## src/rtl/muldiv_pkg.sv

```systemverilog
// Shared encodings for the multiply/divide sequencer: FSM states, ALU opcodes
// and the default operand width.
package muldiv_pkg;

   localparam int WIDTH_DEF = 16;

   typedef enum logic [1:0] {
      ST_IDLE = 2'd0,
      ST_MUL  = 2'd1,
      ST_DIV  = 2'd2,
      ST_DONE = 2'd3
   } state_e;

   localparam logic [2:0] ALU_ADD = 3'b000;
   localparam logic [2:0] ALU_AND = 3'b001;
   localparam logic [2:0] ALU_OR  = 3'b010;
   localparam logic [2:0] ALU_SLT = 3'b011;
   localparam logic [2:0] ALU_SUB = 3'b100;

endpackage

```

## src/rtl/muldiv_fsm.sv

```systemverilog
// Sequencer control: state register, iteration counter and registered busy/done.
module muldiv_fsm
   import muldiv_pkg::*;
#(
   parameter int WIDTH = WIDTH_DEF,
   parameter int CNT_W = 5
) (
   input  logic   clk,
   input  logic   rst,
   input  logic   start_i,
   input  logic   is_div_i,
   input  logic   b_zero_i,
   output state_e state_o,
   output logic   busy_o,
   output logic   done_o
);

   state_e             state_q;
   logic [CNT_W-1:0]   cnt_q;
   logic               busy_q;
   logic               done_q;

   always_ff @(posedge clk) begin
      if (rst) begin
         state_q <= ST_IDLE;
         cnt_q   <= '0;
         busy_q  <= 1'b0;
         done_q  <= 1'b0;
      end else begin
         case (state_q)
            ST_IDLE: begin
               done_q <= 1'b0;
               if (start_i) begin
                  cnt_q <= '0;
                  if (!is_div_i) begin
                     state_q <= ST_MUL;
                     busy_q  <= 1'b1;
                  end else if (b_zero_i) begin
                     state_q <= ST_DONE;
                     busy_q  <= 1'b0;
                  end else begin
                     state_q <= ST_DIV;
                     busy_q  <= 1'b1;
                  end
               end
            end
            ST_MUL, ST_DIV: begin
               cnt_q <= cnt_q + 1'b1;
               if (cnt_q == CNT_W'(WIDTH - 1)) begin
                  state_q <= ST_DONE;
                  busy_q  <= 1'b0;
                  done_q  <= 1'b1;
               end
            end
            ST_DONE: begin
               // A divide-by-zero enters DONE with done low, so it spends one
               // extra cycle here to raise the pulse a cycle later.
               if (done_q) begin
                  state_q <= ST_IDLE;
                  done_q  <= 1'b0;
               end else begin
                  done_q  <= 1'b1;
               end
            end
            default: state_q <= ST_IDLE;
         endcase
      end
   end

   assign state_o = state_q;
   assign busy_o  = busy_q;
   assign done_o  = done_q;

endmodule

```

## src/rtl/muldiv_seq.sv

```systemverilog
// Iterative unsigned multiply / restoring divide that borrows the external
// execute-stage ALU; results are held in HI/LO.
module muldiv_seq
   import muldiv_pkg::*;
#(
   parameter int WIDTH = WIDTH_DEF,
   parameter int CNT_W = 5
) (
   input  logic             clk,
   input  logic             rst,
   input  logic             start,
   input  logic             is_div,
   input  logic [WIDTH-1:0] a,
   input  logic [WIDTH-1:0] b,
   output logic             busy,
   output logic             done,
   output logic             div_zero,
   output logic [WIDTH-1:0] hi,
   output logic [WIDTH-1:0] lo,
   output logic             alu_en,
   output logic [WIDTH-1:0] alu_x,
   output logic [WIDTH-1:0] alu_y,
   output logic [2:0]       alu_op,
   output logic             alu_cin,
   input  logic [WIDTH-1:0] alu_res,
   input  logic             alu_cout
);

   state_e           state;
   logic [WIDTH-1:0] hi_q, hi_d;
   logic [WIDTH-1:0] lo_q, lo_d;
   logic [WIDTH-1:0] d_q, d_d;
   logic             dz_q, dz_d;
   logic [WIDTH-1:0] sr;
   logic             b_zero;

   assign b_zero = (b == '0);
   assign sr     = {hi_q[WIDTH-2:0], lo_q[WIDTH-1]};

   muldiv_fsm #(.WIDTH(WIDTH), .CNT_W(CNT_W)) u_fsm (
      .clk      (clk),
      .rst      (rst),
      .start_i  (start),
      .is_div_i (is_div),
      .b_zero_i (b_zero),
      .state_o  (state),
      .busy_o   (busy),
      .done_o   (done)
   );

   always_comb begin
      alu_en = 1'b0;
      alu_x  = '0;
      alu_y  = '0;
      alu_op = ALU_ADD;
      case (state)
         ST_MUL: begin
            alu_en = 1'b1;
            alu_x  = hi_q;
            alu_y  = d_q;
         end
         ST_DIV: begin
            alu_en = 1'b1;
            alu_x  = sr;
            alu_y  = d_q;
            alu_op = ALU_SUB;
         end
         default: ;
      endcase
   end

   assign alu_cin = 1'b0;

   always_comb begin
      hi_d = hi_q;
      lo_d = lo_q;
      d_d  = d_q;
      dz_d = dz_q;
      case (state)
         ST_IDLE: begin
            if (start) begin
               d_d  = b;
               dz_d = 1'b0;
               if (is_div && b_zero) begin
                  hi_d = a;
                  lo_d = '1;
                  dz_d = 1'b1;
               end else begin
                  hi_d = '0;
                  lo_d = a;
               end
            end
         end
         ST_MUL: begin
            // The carry out of the add becomes the new top bit of HI.
            if (lo_q[0]) begin
               hi_d = {alu_cout, alu_res[WIDTH-1:1]};
               lo_d = {alu_res[0], lo_q[WIDTH-1:1]};
            end else begin
               hi_d = {1'b0, hi_q[WIDTH-1:1]};
               lo_d = {hi_q[0], lo_q[WIDTH-1:1]};
            end
         end
         ST_DIV: begin
            // A set top bit means the shifted remainder exceeds any divisor.
            if (hi_q[WIDTH-1] || alu_cout) begin
               hi_d = alu_res;
               lo_d = {lo_q[WIDTH-2:0], 1'b1};
            end else begin
               hi_d = sr;
               lo_d = {lo_q[WIDTH-2:0], 1'b0};
            end
         end
         default: ;
      endcase
   end

   always_ff @(posedge clk) begin
      if (rst) begin
         hi_q <= '0;
         lo_q <= '0;
         d_q  <= '0;
         dz_q <= 1'b0;
      end else begin
         hi_q <= hi_d;
         lo_q <= lo_d;
         d_q  <= d_d;
         dz_q <= dz_d;
      end
   end

   assign hi       = hi_q;
   assign lo       = lo_q;
   assign div_zero = dz_q;

endmodule

```

## config.mk

```make
export PLATFORM = asap7
export DESIGN_NAME = muldiv_seq
export DESIGN_NICKNAME = d
export VERILOG_FILES = /design/src/rtl/muldiv_pkg.sv /design/src/rtl/muldiv_fsm.sv /design/src/rtl/muldiv_seq.sv
export SDC_FILE = /design/constraint.sdc
export NUM_CORES = 1
export LEC_CHECK = 0
export BUFFER_PORTS_ARGS = -buffer_cell BUFx2_ASAP7_75t_R
export CAP_MARGIN = 20
export CORE_AREA = 1 1 16.3 12.7
export CORNER = TC
export CTS_CLUSTER_DIAMETER = 40
export CTS_CLUSTER_SIZE = 28
export DETAILED_ROUTE_END_ITERATION = 16
export DIE_AREA = 0 0 17.3 13.7
export GPL_ROUTABILITY_DRIVEN = 0
export HOLD_SLACK_MARGIN = 12.0
export SETUP_SLACK_MARGIN = 15.0
export SYNTH_ARGS = -nofsm -noshare
export SYNTH_HDL_FRONTEND = slang
export SYNTH_SLANG_ARGS = --single-unit
```

## constraint.sdc

```tcl
# times in ps, capacitances in fF
create_clock -name clk -period 246 [get_ports clk]
set_input_delay 12.3 -clock clk [delete_from_list [all_inputs] [get_ports clk]]
set_output_delay 12.3 -clock clk [all_outputs]
set_load 10 [all_outputs]
```

## asap7_excerpts/config.mk

```make
# Some lines of asap7/config.mk
# A value set with ?= is a default, which the design's own settings replace.
export DONT_USE_CELLS          = *x1p*_ASAP7* *xp*_ASAP7*
export DONT_USE_CELLS          += SDF* ICG*
export IO_PLACER_H             ?= M4
export IO_PLACER_V             ?= M5
export PLACE_DENSITY ?= 0.60
export MIN_ROUTING_LAYER       ?= M2
export MIN_CLK_ROUTING_LAYER   ?= M4
export MAX_ROUTING_LAYER       ?= M7
```

## asap7_excerpts/tech.lef

```lef
# Some lines of asap7/lef/asap7_tech_1x_201209.lef
LAYER M1
  TYPE ROUTING ;
  DIRECTION VERTICAL ;
  PITCH 0.036 ;
  WIDTH 0.018 ;
END M1
LAYER M2
  TYPE ROUTING ;
  DIRECTION HORIZONTAL ;
  WIDTH 0.018 ;
  PITCH 0.045 0.036 ;
END M2
LAYER M3
  TYPE ROUTING ;
  DIRECTION VERTICAL ;
  PITCH 0.036 ;
  WIDTH 0.018 ;
END M3
LAYER M4
  TYPE ROUTING ;
  DIRECTION HORIZONTAL ;
  PITCH 0.048 ;
  WIDTH 0.024 ;
END M4
LAYER M5
  TYPE ROUTING ;
  DIRECTION VERTICAL ;
  PITCH 0.048 ;
  WIDTH 0.024 ;
END M5
LAYER M6
  TYPE ROUTING ;
  DIRECTION HORIZONTAL ;
  PITCH 0.064 ;
  WIDTH 0.032 ;
END M6
LAYER M7
  TYPE ROUTING ;
  DIRECTION VERTICAL ;
  PITCH 0.064 ;
  WIDTH 0.032 ;
  TYPE ROUTING ;
  DIRECTION VERTICAL ;
END M7
# Some lines of asap7/lef/asap7sc7p5t_28_R_1x_220121a.lef
SITE asap7sc7p5t
  CLASS CORE ;
  SIZE 0.054 BY 0.270 ;
END asap7sc7p5t
```

## asap7_excerpts/setRC.tcl

```tcl
# Some lines of asap7/setRC.tcl
# kohm/um and fF/um, for estimates until the routed wires are extracted.
set_layer_rc -layer M2 -resistance 4.62311E-02 -capacitance 1.84542E-01
set_layer_rc -layer M3 -resistance 3.63251E-02 -capacitance 1.53955E-01
set_layer_rc -layer M4 -resistance 2.03083E-02 -capacitance 1.89434E-01
set_layer_rc -layer M5 -resistance 1.93005E-02 -capacitance 1.71593E-01
set_layer_rc -layer M6 -resistance 1.18619E-02 -capacitance 1.76146E-01
set_layer_rc -layer M7 -resistance 1.25311E-02 -capacitance 1.47030E-01
set_wire_rc -signal -resistance 3.23151E-02 -capacitance 1.73323E-01
set_wire_rc -clock -resistance 5.13971E-02 -capacitance 1.44549E-01
```

## asap7_excerpts/cells.lib

```liberty
/* Excerpt of the cell library that the flow read, with its values unchanged. Cells: for some kinds
   of gate, the type with the most total area after synthesis of run 1. It also covers part of the
   worst setup path after layout of run 1. Some of that path's arcs have their delay table, with
   only the index points near the path's slews and loads. Where several tables fit an arc's edges,
   the slowest sets its delay; tables that set no delay on this path are left out. The other tables
   are samples, cut to their first index points. All files have the units and conditions of the
   first. Everything else is left out. */
/* asap7/lib/NLDM/asap7sc7p5t_AO_RVT_TT_nldm_211120.lib.gz */
library (asap7sc7p5t_AO_RVT_TT_nldm_211120) {
  delay_model : table_lookup;
  capacitive_load_unit (1,ff);
  leakage_power_unit : "1pW";
  time_unit : "1ps";
  voltage_unit : "1V";
  nom_temperature : 25;
  nom_voltage : 0.7;
  operating_conditions (PVT_0P7V_25C) {
    process : 1;
    temperature : 25;
    voltage : 0.7;
  }
  lu_table_template (delay_template_7x7_x1) {
    variable_1 : input_net_transition;
    variable_2 : total_output_net_capacitance;
  }
  cell (AO21x1_ASAP7_75t_R) {
    area : 0.08748;
    leakage_power () {
      value : 121.333;
    }
    pin (Y) {
      direction : output;
      function : "(A1 * A2) + (B)";
    }
    pin (A1) {
      direction : input;
      capacitance : 0.556025;
    }
    pin (A2) {
      direction : input;
      capacitance : 0.57002;
    }
    pin (B) {
      direction : input;
      capacitance : 0.570737;
    }
  }
  cell (AO22x2_ASAP7_75t_R) {
    area : 0.1458;
    pin (Y) {
      direction : output;
      function : "(A1 * A2) + (B1 * B2)";
      timing () {
        related_pin : "A1";
        timing_sense : positive_unate;
        timing_type : combinational;
        when : "(A2 * !B1 * B2)";
        cell_fall (delay_template_7x7_x1) {
          index_1 ("5, 10, 20, 40");
          index_2 ("1.44, 2.88");
          values ( \
            "26.5703, 30.0881", \
            "27.9853, 31.5082", \
            "30.6769, 34.2054", \
            "35.7302, 39.2431" \
          );
        }
      }
    }
    pin (A1) {
      direction : input;
      capacitance : 0.510194;
    }
    pin (A2) {
      direction : input;
      capacitance : 0.558678;
    }
    pin (B1) {
      direction : input;
      capacitance : 0.546109;
    }
    pin (B2) {
      direction : input;
      capacitance : 0.584891;
    }
  }
}
/* asap7/lib/NLDM/asap7sc7p5t_INVBUF_RVT_TT_nldm_220122.lib.gz */
library (asap7sc7p5t_INVBUF_RVT_TT_nldm_211120) {
  lu_table_template (delay_template_7x7_x1) {
    variable_1 : input_net_transition;
    variable_2 : total_output_net_capacitance;
  }
  cell (BUFx12f_ASAP7_75t_R) {
    area : 0.26244;
    pin (Y) {
      direction : output;
      function : "A";
      timing () {
        related_pin : "A";
        timing_sense : positive_unate;
        timing_type : combinational;
        cell_fall (delay_template_7x7_x1) {
          index_1 ("5, 10, 20");
          index_2 ("5.76, 11.52");
          values ( \
            "16.2531, 18.6136", \
            "18.1214, 20.4883", \
            "21.6225, 23.9807" \
          );
        }
      }
    }
    pin (A) {
      direction : input;
      capacitance : 2.34288;
    }
  }
  cell (BUFx6f_ASAP7_75t_R) {
    area : 0.1458;
    pin (Y) {
      direction : output;
      function : "A";
      timing () {
        related_pin : "A";
        timing_sense : positive_unate;
        timing_type : combinational;
        cell_fall (delay_template_7x7_x1) {
          index_1 ("10, 20, 40, 80");
          index_2 ("2.88, 5.76, 11.52");
          values ( \
            "17.6858, 19.9362, 23.7036", \
            "21.2604, 23.4789, 27.2467", \
            "27.2737, 29.6023, 33.501", \
            "35.5785, 38.1133, 42.1747" \
          );
        }
      }
    }
    pin (A) {
      direction : input;
      capacitance : 1.20287;
    }
  }
}
/* asap7/lib/NLDM/asap7sc7p5t_OA_RVT_TT_nldm_211120.lib.gz */
library (asap7sc7p5t_OA_RVT_TT_nldm_211120) {
  power_lut_template (power_template_7x7_x1) {
    variable_1 : input_transition_time;
    variable_2 : total_output_net_capacitance;
  }
  cell (OA211x2_ASAP7_75t_R) {
    area : 0.11664;
    leakage_power () {
      value : 158.446;
    }
    pin (Y) {
      direction : output;
      function : "(A1 * B * C) + (A2 * B * C)";
      internal_power () {
        related_pin : "C";
        when : "(!A1 * A2 * B)";
        rise_power (power_template_7x7_x1) {
          index_1 ("5, 10");
          index_2 ("1.44, 2.88, 5.76");
          values ( \
            "0.182451, 0.188444, 0.196101", \
            "0.18054, 0.186668, 0.194851" \
          );
        }
      }
    }
    pin (A1) {
      direction : input;
      capacitance : 0.488092;
    }
    pin (A2) {
      direction : input;
      capacitance : 0.516908;
    }
    pin (B) {
      direction : input;
      capacitance : 0.393812;
    }
    pin (C) {
      direction : input;
      capacitance : 0.404454;
    }
  }
}
/* asap7/lib/NLDM/asap7sc7p5t_SEQ_RVT_TT_nldm_220123.lib */
library (asap7sc7p5t_SEQ_RVT_TT_nldm_220123) {
  lu_table_template (delay_template_7x7) {
    variable_1 : input_net_transition;
    variable_2 : total_output_net_capacitance;
  }
  power_lut_template (passive_power_template_7x1) {
    variable_1 : input_transition_time;
  }
  cell (DFFHQNx1_ASAP7_75t_R) {
    area : 0.2916;
    leakage_power () {
      value : 229.737;
    }
    pin (QN) {
      direction : output;
      function : "IQN";
    }
    pin (CLK) {
      direction : input;
      capacitance : 0.474736;
      internal_power () {
        when : "(!D * !QN)";
        fall_power (passive_power_template_7x1) {
          index_1 ("5, 10, 20");
          values ( \
            "0.573837, 0.570405, 0.564506" \
          );
        }
      }
    }
    pin (D) {
      direction : input;
      capacitance : 0.558822;
    }
    ff (IQN,IQNN) {
      clocked_on : "CLK";
      next_state : "!D";
    }
  }
  cell (DFFHQNx2_ASAP7_75t_R) {
    area : 0.30618;
    pin (QN) {
      direction : output;
      function : "IQN";
      timing () {
        related_pin : "CLK";
        timing_sense : non_unate;
        timing_type : rising_edge;
        cell_fall (delay_template_7x7) {
          index_1 ("5, 10, 20");
          index_2 ("1.44, 2.88, 5.76");
          values ( \
            "56.9558, 62.9899, 72.3888", \
            "58.7106, 64.7409, 74.138", \
            "62.0202, 68.0518, 77.445" \
          );
        }
      }
    }
    pin (CLK) {
      direction : input;
      capacitance : 0.474859;
    }
    pin (D) {
      direction : input;
      capacitance : 0.559029;
    }
    ff (IQN,IQNN) {
      clocked_on : "CLK";
      next_state : "!D";
    }
  }
}
/* asap7/lib/NLDM/asap7sc7p5t_SIMPLE_RVT_TT_nldm_211120.lib.gz */
library (asap7sc7p5t_SIMPLE_RVT_TT_nldm_211120) {
  lu_table_template (delay_template_7x7_x1) {
    variable_1 : input_net_transition;
    variable_2 : total_output_net_capacitance;
  }
  cell (AND2x4_ASAP7_75t_R) {
    area : 0.1458;
    pin (Y) {
      direction : output;
      function : "(A * B)";
      timing () {
        related_pin : "B";
        timing_sense : positive_unate;
        timing_type : combinational;
        cell_fall (delay_template_7x7_x1) {
          index_1 ("5, 10");
          index_2 ("5.76, 11.52, 23.04");
          values ( \
            "21.3482, 26.6195, 36.3017", \
            "23.0185, 28.2811, 37.9827" \
          );
        }
      }
    }
    pin (A) {
      direction : input;
      capacitance : 1.02282;
    }
    pin (B) {
      direction : input;
      capacitance : 0.986417;
    }
  }
}
```

The excerpt's cells in the synthesized netlist of run 1
- instances and area (library cell ; count ; area (µm²)):
    DFFHQNx1 ; 58 ; 16.913
    OA211x2 ; 49 ; 5.715
    AO21x1 ; 54 ; 4.724
    BUFx6f ; 4 ; 0.583
    AND2x4 ; 2 ; 0.292
    types not in the excerpt (26) ; 348 ; 31.945
    total ; 515 ; 60.172

Cell delays on the worst setup path of the routed design of run 1
With extracted wires. A load is pins plus wire; the timer also models wire resistance, so a delay can differ from the table's value at that load.
- kind: reg2out
- launch clock arrival: 61.4 ps
- arcs (library cell ; arc ; edges ; input wire delay (ps) ; input transition (ps) ; output load (fF) ; arc delay (ps)):
    DFFHQNx2 ; CLK->QN ; rise->fall ; 0.0 ; 18.5 ; 5.38 ; 75.5
    BUFx6f ; A->Y ; fall->fall ; 0.4 ; 40.3 ; 2.14 ; 26.7
    AND2x4 ; B->Y ; fall->fall ; 0.3 ; 8.4 ; 5.78 ; 22.0
    BUFx12f ; A->Y ; fall->fall ; 0.9 ; 15.4 ; 8.20 ; 20.3
    AO22x2 ; A1->Y ; fall->fall ; 2.2 ; 12.9 ; 1.39 ; 28.6
    BUFx6f ; A->Y ; fall->fall ; 0.1 ; 11.7 ; 10.27 ; 22.8
- data arrival time: 262.5 ps
- data required time: 233.7 ps
- slack: -28.8 ps

==> summary.md, run 1 <==
| Metric | Value |
|---|---|
| Status | `finished, violations left` |
| Failing checks | `negative setup slack` |
| Initial drt markers | `117` |
| Synthesized area | `60.2 um2` |
| Fmax | `3.64 GHz` |
| DRC violations left | `0` |
| Setup CP Type | `flop to primary output` |
| Drt first pass iters | `4` |
| Port Buf Inserts | `121` |
| Commonest non-fill, non-tap cell in the layout | `BUFx2` |
| CP Capture Type | `primary output` |
| CTS sink count | `58` |
| Least-Margin Pin Slew | `98.4 ps` |
| Combinational family with the most area after synthesis | `compound AO/OA/AOI/OAI gates` |
| Final Net Count | `793` |
| Multi-input gate area | `38.7 um2` |
| Detailed Place HPWL | `1200 um` |
| CTS clock-pin slew for the worst setup and hold paths | `22 ps` |
| Die span in x | `17.3 um` |
| Simple-gate share of the synthesized area | `22.8%` |
| Crit path arrival time | `263 ps` |
| Design area | `86.2 um2` |
| Die Ht | `13.7 um` |
| HP Start | `a[3]` |
| Critical Path RT | `234 ps` |
| Gr usage total | `9.06%` |
| Clk Latency, worst-skew pair | `63 ps` |
| Diodes inserted | `0` |
| Die area | `237 um2` |
| # H-tree levels | `3` |
| Layout area overhead | `43.2%` |
| Initial Util | `34.0%` |
| Max cap viols | `0` |
| WL final | `1850 um` |
| R2r setup slk | `-21 ps` |
| Routed vias | `6,024` |
| R2R depth | `8` |
| Non-filler cells, final | `831` |
| Netlist cell types | `31` |
| Pin count of the biggest net entering global routing | `38` |
| Hold EP | `hi[3]` |
| FF+latch area | `16.9 um2` |
| Post-synthesis xor/xnor area fraction | `0.291%` |
| WL/cell | `2.23 um` |
| Max Transition Viols Final | `0` |
| Period minus WS final | `275 ps` |
| Yosys warning total | `1` |
| Placed Area | `72.0 um2` |
| Setup repair after global routing missed its margin | `true` |
| R2R Path End | `lo[12]` |
| Register area share after synthesis | `28.1%` |
| CP startpoint kind | `flop` |
| Post-Synthesis Cells | `515` |
| Share of cells above drive strength 1 | `60.8%` |
| Final core utilization | `48.7%` |
| Final Setup Violations | `88` |
| Fillcell total | `902` |
| CP Max Fanout | `12` |
| GRT overflow | `0` |
| Worst rel slew slack | `69.3%` |
| Post-synthesis adder-cell area fraction | `0%` |
| Rows | `43` |
| IO Pins | `125` |
| Global-route wire length before repair | `2760 um` |
| Placed Cells incl. Taps | `710` |
| TritonCTS clock tree | `built` |
| Fin crit share | `112%` |
| Vias in the first global route | `5,401` |
| CTS Root Cell | `BUFx4` |
| Final hold viol count | `0` |
| P_leak | `0.0876 uW` |
| Total Power | `1200 uW` |
| Final setup margin | `-28.8 ps` |
| Worst vdd rail ir drop | `0.00543 V` |
| TritonCTS buffer count | `9` |
| Clock Skew | `3.99 ps` |
| Hold Crit Depth | `4` |
| Pwr per Cell Area | `13,900 mW/mm2` |
| Clock Tree Buf Depth | `2` |
| Core area | `177 um2` |
| Compound-cell area share of the yosys netlist | `39.3%` |
| Beginning of the worst register-to-register path | `u_fsm.state_o[0]` |
| Setup TNS | `-1599 ps` |
| Syn_area_per_cell | `0.117 um2` |
| Yosys reg bits | `58` |
| Via/cell ratio | `7.25` |
| Most frequent cells in the layout | `BUFx2 (171), DFFHQNx1 (57), AO21x1 (54)` |
| Routed Antenna Nets | `0` |
| Worst Hold Class | `input port to flop` |
-- per-layer routing --
metal	global-route usage, %	wire length, um	vias up
M7	0.0956	1	-
M6	0.0265	0	2
M5	3.29	84	2
M4	3.42	224	101
M3	16.1	843	475
M2	21.7	698	3184
M1	-	-	2260
-- power by group --
part	switching [uW]	total (uW)	internal, uW
Clock	106	217	111
Sequential	27.8	358	330
Combinational	350	625	274
Total	484	1200	715
-- worst max-delay path by stage --
| stage | startpoint | endpoint | slack (ps) | cells past startpoint |
|---|---|---|---|---|
| 3_5_place_dp | u_fsm.state_o[0] | lo[12] | -2 | 5 |
| 6_report | u_fsm.state_o[0] | alu_x[12] | -29 | 5 |
| 5_1_grt | u_fsm.state_o[0] | alu_x[12] | -39 | 5 |
| 2_1_floorplan | u_fsm.state_o[0] | u_fsm.cnt_q[4] | 5 | 7 |
| 3_3_place_gp | u_fsm.state_o[0] | lo[12] | -0.6 | 5 |
| 4_1_cts | u_fsm.state_o[0] | alu_x[12] | -31 | 5 |
-- critical path: stages, from the launching register on --
cell      delay [ps]
DFFHQNx2          76
BUFx6f            27
AND2x4            22
BUFx12f           20
AO22x2            29
BUFx6f            23
-- registers in the layout, summed over array words and instances (netlist names) --
signal,cells
d_q,16
div_zero,1
u_fsm.done_o,1
u_fsm.busy_o,1
lo,16
hi,16
u_fsm.cnt_q,5
u_fsm.state_o,2
-- synth_stat cells (all sizes together) --
master	number	area [um2]
AND2	41	3.70
AND3	23	2.13
AO21	55	4.83
AO22	16	2.10
AO221	17	2.48
AO222	1	0.175
AO32	2	0.233
AOI21	18	2.10
AOI211	2	0.350
BUF	47	3.79
DFFHQN	58	16.9
INV	42	1.87
NAND2	51	4.46
NAND3	1	0.160
NOR2	25	2.19
NOR3	1	0.160
OA21	50	5.10
OA211	49	5.72
OA31	1	0.219
OAI21	3	0.350
OR2	4	0.350
OR3	2	0.175
OR4	4	0.408
TIELO	1	0.0437
XNOR2	1	0.175
-- logic make-up (layout without fill, tap and decap cells) --
logic type | count (synthesis) | after routing
AO/OA/AOI/OAI | 214 | 214
AND/OR/NAND/NOR | 152 | 152
buffers and inverters | 89 | 317
flip-flops | 58 | 58
other | 1 | 3
XOR/XNOR | 1 | 1
-- area by class of cell --
| cell class | instances | area share (%) |
|---|---|---|
| Clock buffer | 15 | 1.83 |
| Clock inverter | 1 | 0.0846 |
| Multi-Input combinational cell | 367 | 44.9 |
| Sequential cell | 58 | 19.6 |
| Tap cell | 86 | 2.91 |
| Inverter | 42 | 2.28 |
| Tie cell | 3 | 0.152 |
| Timing Repair Buffer | 259 | 28.2 |
-- stage by stage --
step	hold slack, ps	setup WS, ps
after floorplan	20.9	5.12
after global placement	44.9	-0.567
after detailed placement	45.0	-1.94
after CTS	12.1	-31.2
after global routing	12.1	-38.5
final	15.7	-28.8
-- timing repair --
item | CTS | global route
resized for setup | 141 | 13
setup buffers | 14 | 2
hold buffers | 65 | 18
hold endpoints to repair | 42 | 17
pin swaps | 10 | 6
endpoints found under the setup margin | 71 | 92
cloned | 5 | 1
Note: power is estimated with default switching activity, not from simulation.
==> inputs of run 2 (changes only) <==
Clock period 246 ps to 270 ps, I/O delays scaled along.
==> run 2 against run 1 <==
The flow still finishes with violations (negative setup slack). Worst hold slack worse by 0.051 ps. Clock-buffer cell count stayed put. Sequential power is 8.7% lower. Core utilization is 0.85 points lower. Sequential share of layout area is 0.35 points higher. Largest power group unchanged.
==> summary.md, run 2 (synthesized netlist as in run 1, its figures left out) <==
| Metric | Value |
|---|---|
| HP Start | `rst` |
| Max cap viols | `0 (unchanged)` |
| Most frequent cells in the layout | `BUFx2 (154), DFFHQNx1 (57), BUFx6f (55)` |
| Setup repair after global routing missed its margin | `true` |
| Hold EP | `u_fsm.state_o[0]` |
| Pwr per Cell Area | `13,200 mW/mm2 (-5.1%)` |
| Gr usage total | `9.02% (-0.043 points)` |
| Failing checks | `negative setup slack` |
| Clock Tree Buf Depth | `2 (unchanged)` |
| R2R depth | `7 (-1)` |
| Share of cells above drive strength 1 | `59.6% (-1.2 points)` |
| TritonCTS clock tree | `built` |
| Period minus WS final | `277 ps` |
| TritonCTS buffer count | `9 (unchanged)` |
| Routed Antenna Nets | `0 (unchanged)` |
| WL/cell | `2.24 um (+0.46%)` |
| Die span in x | `17.3 um (unchanged)` |
| R2R Path End | `u_fsm.cnt_q[4]` |
| CTS Root Cell | `BUFx4` |
| Clock Skew | `4.29 ps (+0.297 ps)` |
| CP startpoint kind | `flop` |
| Critical Path RT | `257 ps (+23 ps)` |
| Max Transition Viols Final | `0 (unchanged)` |
| Die area | `237 um2 (unchanged)` |
| Routed vias | `5,946 (-1.3%)` |
| CP Capture Type | `primary output` |
| Final Net Count | `771 (-2.8%)` |
| Port Buf Inserts | `121 (unchanged)` |
| Fillcell total | `889 (-1.4%)` |
| Detailed Place HPWL | `1160 um (-3.3%)` |
| Commonest non-fill, non-tap cell in the layout | `BUFx2` |
| Drt first pass iters | `4 (unchanged)` |
| Fmax | `3.61 GHz` |
| Pre-CTS WS | `5.19 ps (+7.13 ps)` |
| Beginning of the worst register-to-register path | `u_fsm.state_o[1]` |
| Fin crit share | `103%` |
| Core area | `177 um2 (unchanged)` |
| Setup CP Type | `flop to primary output` |
| Worst Hold Class | `input port to flop` |
| Final hold viol count | `0 (unchanged)` |
| P_leak | `0.0862 uW (-1.6%)` |
| Crit path from | `u_fsm.state_o[1]` |
| Die Ht | `13.7 um (unchanged)` |
| Final setup margin | `-7.32 ps (+21.5 ps)` |
| GRT overflow | `0 (unchanged)` |
| CTS sink count | `58 (unchanged)` |
| CTS clock-pin slew for the worst setup and hold paths | `19 ps (-3 ps)` |
| Worst vdd rail ir drop | `0.00454 V (-16%)` |
| Final Setup Violations | `33 (-63%)` |
| R2r setup slk | `-3 ps (+19 ps)` |
| Crit path arrival time | `264 ps (about the same)` |
| Clk Latency, worst-skew pair | `63 ps (about the same)` |
| Initial Util | `34.0% (unchanged)` |
| IO Pins | `125 (unchanged)` |
| # H-tree levels | `3 (unchanged)` |
| Vias in the first global route | `5,389 (-0.22%)` |
| Via/cell ratio | `7.36 (+1.5%)` |
| Status | `finished, violations left` |
| DRC violations left | `0 (unchanged)` |
| Rows | `43 (unchanged)` |
| Global-route wire length before repair | `2740 um (-0.54%)` |
| Diodes inserted | `0 (unchanged)` |
| Hold Crit Depth | `4 (unchanged)` |
| WL final | `1810 um (-2.3%)` |
| Pin count of the biggest net entering global routing | `38 (unchanged)` |
| Total Power | `1120 uW (-6.8%)` |
| Least-Margin Pin Slew | `124 ps (+25.4 ps)` |
| Layout area overhead | `40.7%` |
| Initial drt markers | `183 (+56%)` |
| Placed Area | `70.4 um2 (-2.2%)` |
| Worst rel slew slack | `61.3% (-7.9 points)` |
| CP Max Fanout | `8 (-4)` |
| Design area | `84.7 um2 (-1.7%)` |
-- run 2: layer usage --
| metal | track usage, % | vias up | wire length [um] |
|---|---|---|---|
| M3 | 16.4 | 477 | 809 |
| M2 | 21.2 | 3125 | 696 |
| M7 | 0 | - | 0 |
| M1 | - | 2218 | - |
| M4 | 3.39 | 126 | 212 |
| M6 | 0 | 0 | 0 |
| M5 | 3.21 | 0 | 90 |
-- run 2: worst max-delay path, stage by stage (launching register included) --
cell      delay, ps
DFFHQNx1         62
BUFx3            28
XNOR2x1          33
BUFx6f           35
NOR2x1           16
BUFx6f           25
-- run 2: timing repair --
| action | 4_1_cts | 5_1_grt |
|---|---|---|
| endpoints found under the hold margin | 42 | 7 |
| hold buffers | 55 | 8 |
| endpoints found under the setup margin | 62 | 86 |
| pin swaps | 2 | 12 |
| setup buffers | 13 | 5 |
| gates cloned | 8 | 4 |
| resized for setup | 142 | 32 |
-- run 2: through the flow --
stage                     utilization, %  setup TNS, ps  cells  hold WS (ps)
after floorplan                        -              0    517          22.1
after global placement              39.8              0    700          46.7
after detailed placement            39.8              0    700          47.2
after CTS                           46.3           -124    791          12.5
after global routing                47.9           -679    808          12.3
final                               47.9           -112    808          15.6
-- run 2: report_power, final --
part	leakage [uW]	internal, uW	switching [uW]	total (uW)
clock network	0.00261	138	94.1	232
registers	0.0131	301	26.0	327
logic	0.0705	243	316	559
total	0.0862	682	436	1120
-- run 2: area by class of cell --
| type | count | area (um2) | share of cell area (%) |
|---|---|---|---|
| Multi-Input combinational cell | 368 | 38.6 | 45.6 |
| Timing Repair Buffer | 236 | 22.6 | 26.7 |
| Sequential cell | 58 | 16.9 | 20.0 |
| Tap cell | 86 | 2.51 | 2.96 |
| Clock buffer | 15 | 1.98 | 2.34 |
| Inverter | 42 | 1.92 | 2.27 |
| Tie cell | 3 | 0.131 | 0.155 |
-- run 2: how the worst max path moves through the flow --
stage                 to  depth (start not counted)
4_1_cts        alu_y[15]                          5
3_5_place_dp       lo[7]                          6
6_report        alu_y[1]                          5
2_1_floorplan   alu_x[5]                          6
5_1_grt         alu_y[1]                          5
3_3_place_gp       lo[6]                          6
==> inputs of run 3 (changes only) <==
Clock period 270 ps to 310 ps, I/O delays scaled along.
==> run 3 against run 2 <==
The run now ends clean. Largest power group unchanged. Power down 24%. Die area unchanged. Core utilization down 5.1 points.
==> summary.md, run 3 (synthesized netlist as in run 1, its figures left out) <==
| Metric | Value |
|---|---|
| Die Ht | `13.7 um (unchanged)` |
| Worst Hold Class | `input port to flop` |
| Status | `complete, no violations` |
| Most frequent cells in the layout | `BUFx2 (149), DFFHQNx1 (56), AO21x1 (54)` |
| Setup TNS | `0 ps (+112 ps)` |
| Final Setup Violations | `0 (-100%)` |
| Max Transition Viols Final | `0 (unchanged)` |
| CTS Root Cell | `BUFx4` |
| DRC violations left | `0 (unchanged)` |
| Crit path arrival time | `272 ps (+8 ps)` |
| Multi-input gate area | `37.7 um2 (-2.3%)` |
| Max cap viols | `0 (unchanged)` |
| Initial Util | `34.0% (unchanged)` |
| CP Capture Type | `primary output` |
| Port Buf Inserts | `121 (unchanged)` |
| WL/cell | `2.19 um (-2.0%)` |
| Layout area overhead | `25.8%` |
| Clock Skew | `3.48 ps (-0.810 ps)` |
| Vias in the first global route | `5,177 (-3.9%)` |
| Diodes inserted | `0 (unchanged)` |
| Clk Latency, worst-skew pair | `61 ps (-2 ps)` |
| Global-route wire length before repair | `2570 um (-6.2%)` |
| Critical Path RT | `295 ps (+38 ps)` |
| Pwr per Cell Area | `11,300 mW/mm2 (-15%)` |
| Fillcell total | `930 (+4.6%)` |
| Die area | `237 um2 (unchanged)` |
| CTS sink count | `58 (unchanged)` |
| Share of cells above drive strength 1 | `53.8% (-5.7 points)` |
| Least-Margin Pin Slew | `122 ps (-2.25 ps)` |
| TritonCTS clock tree | `built` |
| Routed vias | `5,599 (-5.8%)` |
| Final core utilization | `42.8% (-5.1 points)` |
| Final Net Count | `726 (-5.8%)` |
| Gr usage total | `8.40% (-0.62 points)` |
| Non-filler cells, final | `762 (-5.7%)` |
| FF+latch area | `16.9 um2 (about the same)` |
| P_leak | `0.0684 uW (-21%)` |
| Die span in x | `17.3 um (unchanged)` |
| Detailed Place HPWL | `1170 um (+0.83%)` |
| Rows | `43 (unchanged)` |
| Routed Antenna Nets | `0 (unchanged)` |
| Worst rel slew slack | `62.0% (+0.70 points)` |
| Via/cell ratio | `7.35 (-0.15%)` |
| Final hold viol count | `0 (unchanged)` |
| Placed Cells incl. Taps | `693 (-1.0%)` |
| Setup repair after global routing missed its margin | `true` |
| GRT overflow | `0 (unchanged)` |
| CP Max Fanout | `33 (+25)` |
| Initial drt markers | `192 (+4.9%)` |
| # H-tree levels | `3 (unchanged)` |
| Drt first pass iters | `4 (unchanged)` |
| Fin crit share | `92.8%` |
| Worst vdd rail ir drop | `0.00390 V (-14%)` |
| IO Pins | `125 (unchanged)` |
| Core area | `177 um2 (unchanged)` |
| Pin count of the biggest net entering global routing | `36 (-5.3%)` |
| Period minus WS final | `288 ps` |
| Setup CP Type | `flop to primary output` |
| Clock Tree Buf Depth | `2 (unchanged)` |
| Fmax | `3.48 GHz` |
| CP startpoint kind | `flop` |
| TritonCTS buffer count | `9 (unchanged)` |
| WL final | `1670 um (-7.6%)` |
| CTS clock-pin slew for the worst setup and hold paths | `20 ps (about the same)` |
| Commonest non-fill, non-tap cell in the layout | `BUFx2` |
-- run 3: cell count changes in the layout (fill, tap and decap cells not counted), sizes merged --
cell  change
AND3      -1
BUF      -45
-- run 3: timing repair --
item / in CTS / in global routing
hold buffers: 52 / 0
setup buffers: 2 / 1
gates cloned: 0 / 0
hold endpoints to repair: 37 / 0
setup endpoints to repair: 34 / 33
resized for setup: 21 / 25
-- run 3: layer usage --
layer | share of wire [%] | track usage [%] | routed length [um]
M2 | 40 | 20.1 | 665
M3 | 45 | 15.0 | 752
M4 | 10 | 2.93 | 172
M5 | 4.8 | 3.24 | 81
M6 | 0 | 0 | 0
M7 | 0 | 0 | 0
-- run 3: power by group --
group	internal [uW]	switching (uW)
logic	166	256
clock network	70.4	75.5
registers	263	21.4
total	500	353
-- run 3: final timing paths --
path,from,endpoint,slack [ps],cells after the start
setup reg to reg,u_fsm.state_o[0],lo[15],23,6
hold reg to reg,lo[1],lo[1],72,2
setup / recovery,u_fsm.state_o[1],alu_x[0],22,4
hold / removal,a[7],hi[7],17,4
-- run 3: final cells by class --
class                           count  area share [%]
Sequential cell                    58            22.4
Timing Repair Buffer              192            20.0
Tie cell                            3           0.173
Multi-Input combinational cell    367            49.9
Clock buffer                       14            1.75
Tap cell                           86            3.31
Inverter                           42            2.49
-- run 3: critical path, stage by stage, from the launching register on --
cell      delay [ps]
DFFHQNx2          72
BUFx6f            28
AND2x6            32
AO22x2            38
BUFx3             29
-- run 3: through the flow --
stage               cell area, um2  setup WS (ps)  hold WS (ps)  total power (uW)
floorplan                     60.3           16.1          24.1               626
global placement              69.4           31.6          48.1               690
detailed placement            69.4           24.5          48.7               692
CTS                           75.1           13.4          13.6               851
global route                  75.7           12.8          13.3               880
finish                        75.7           22.5          16.8               853
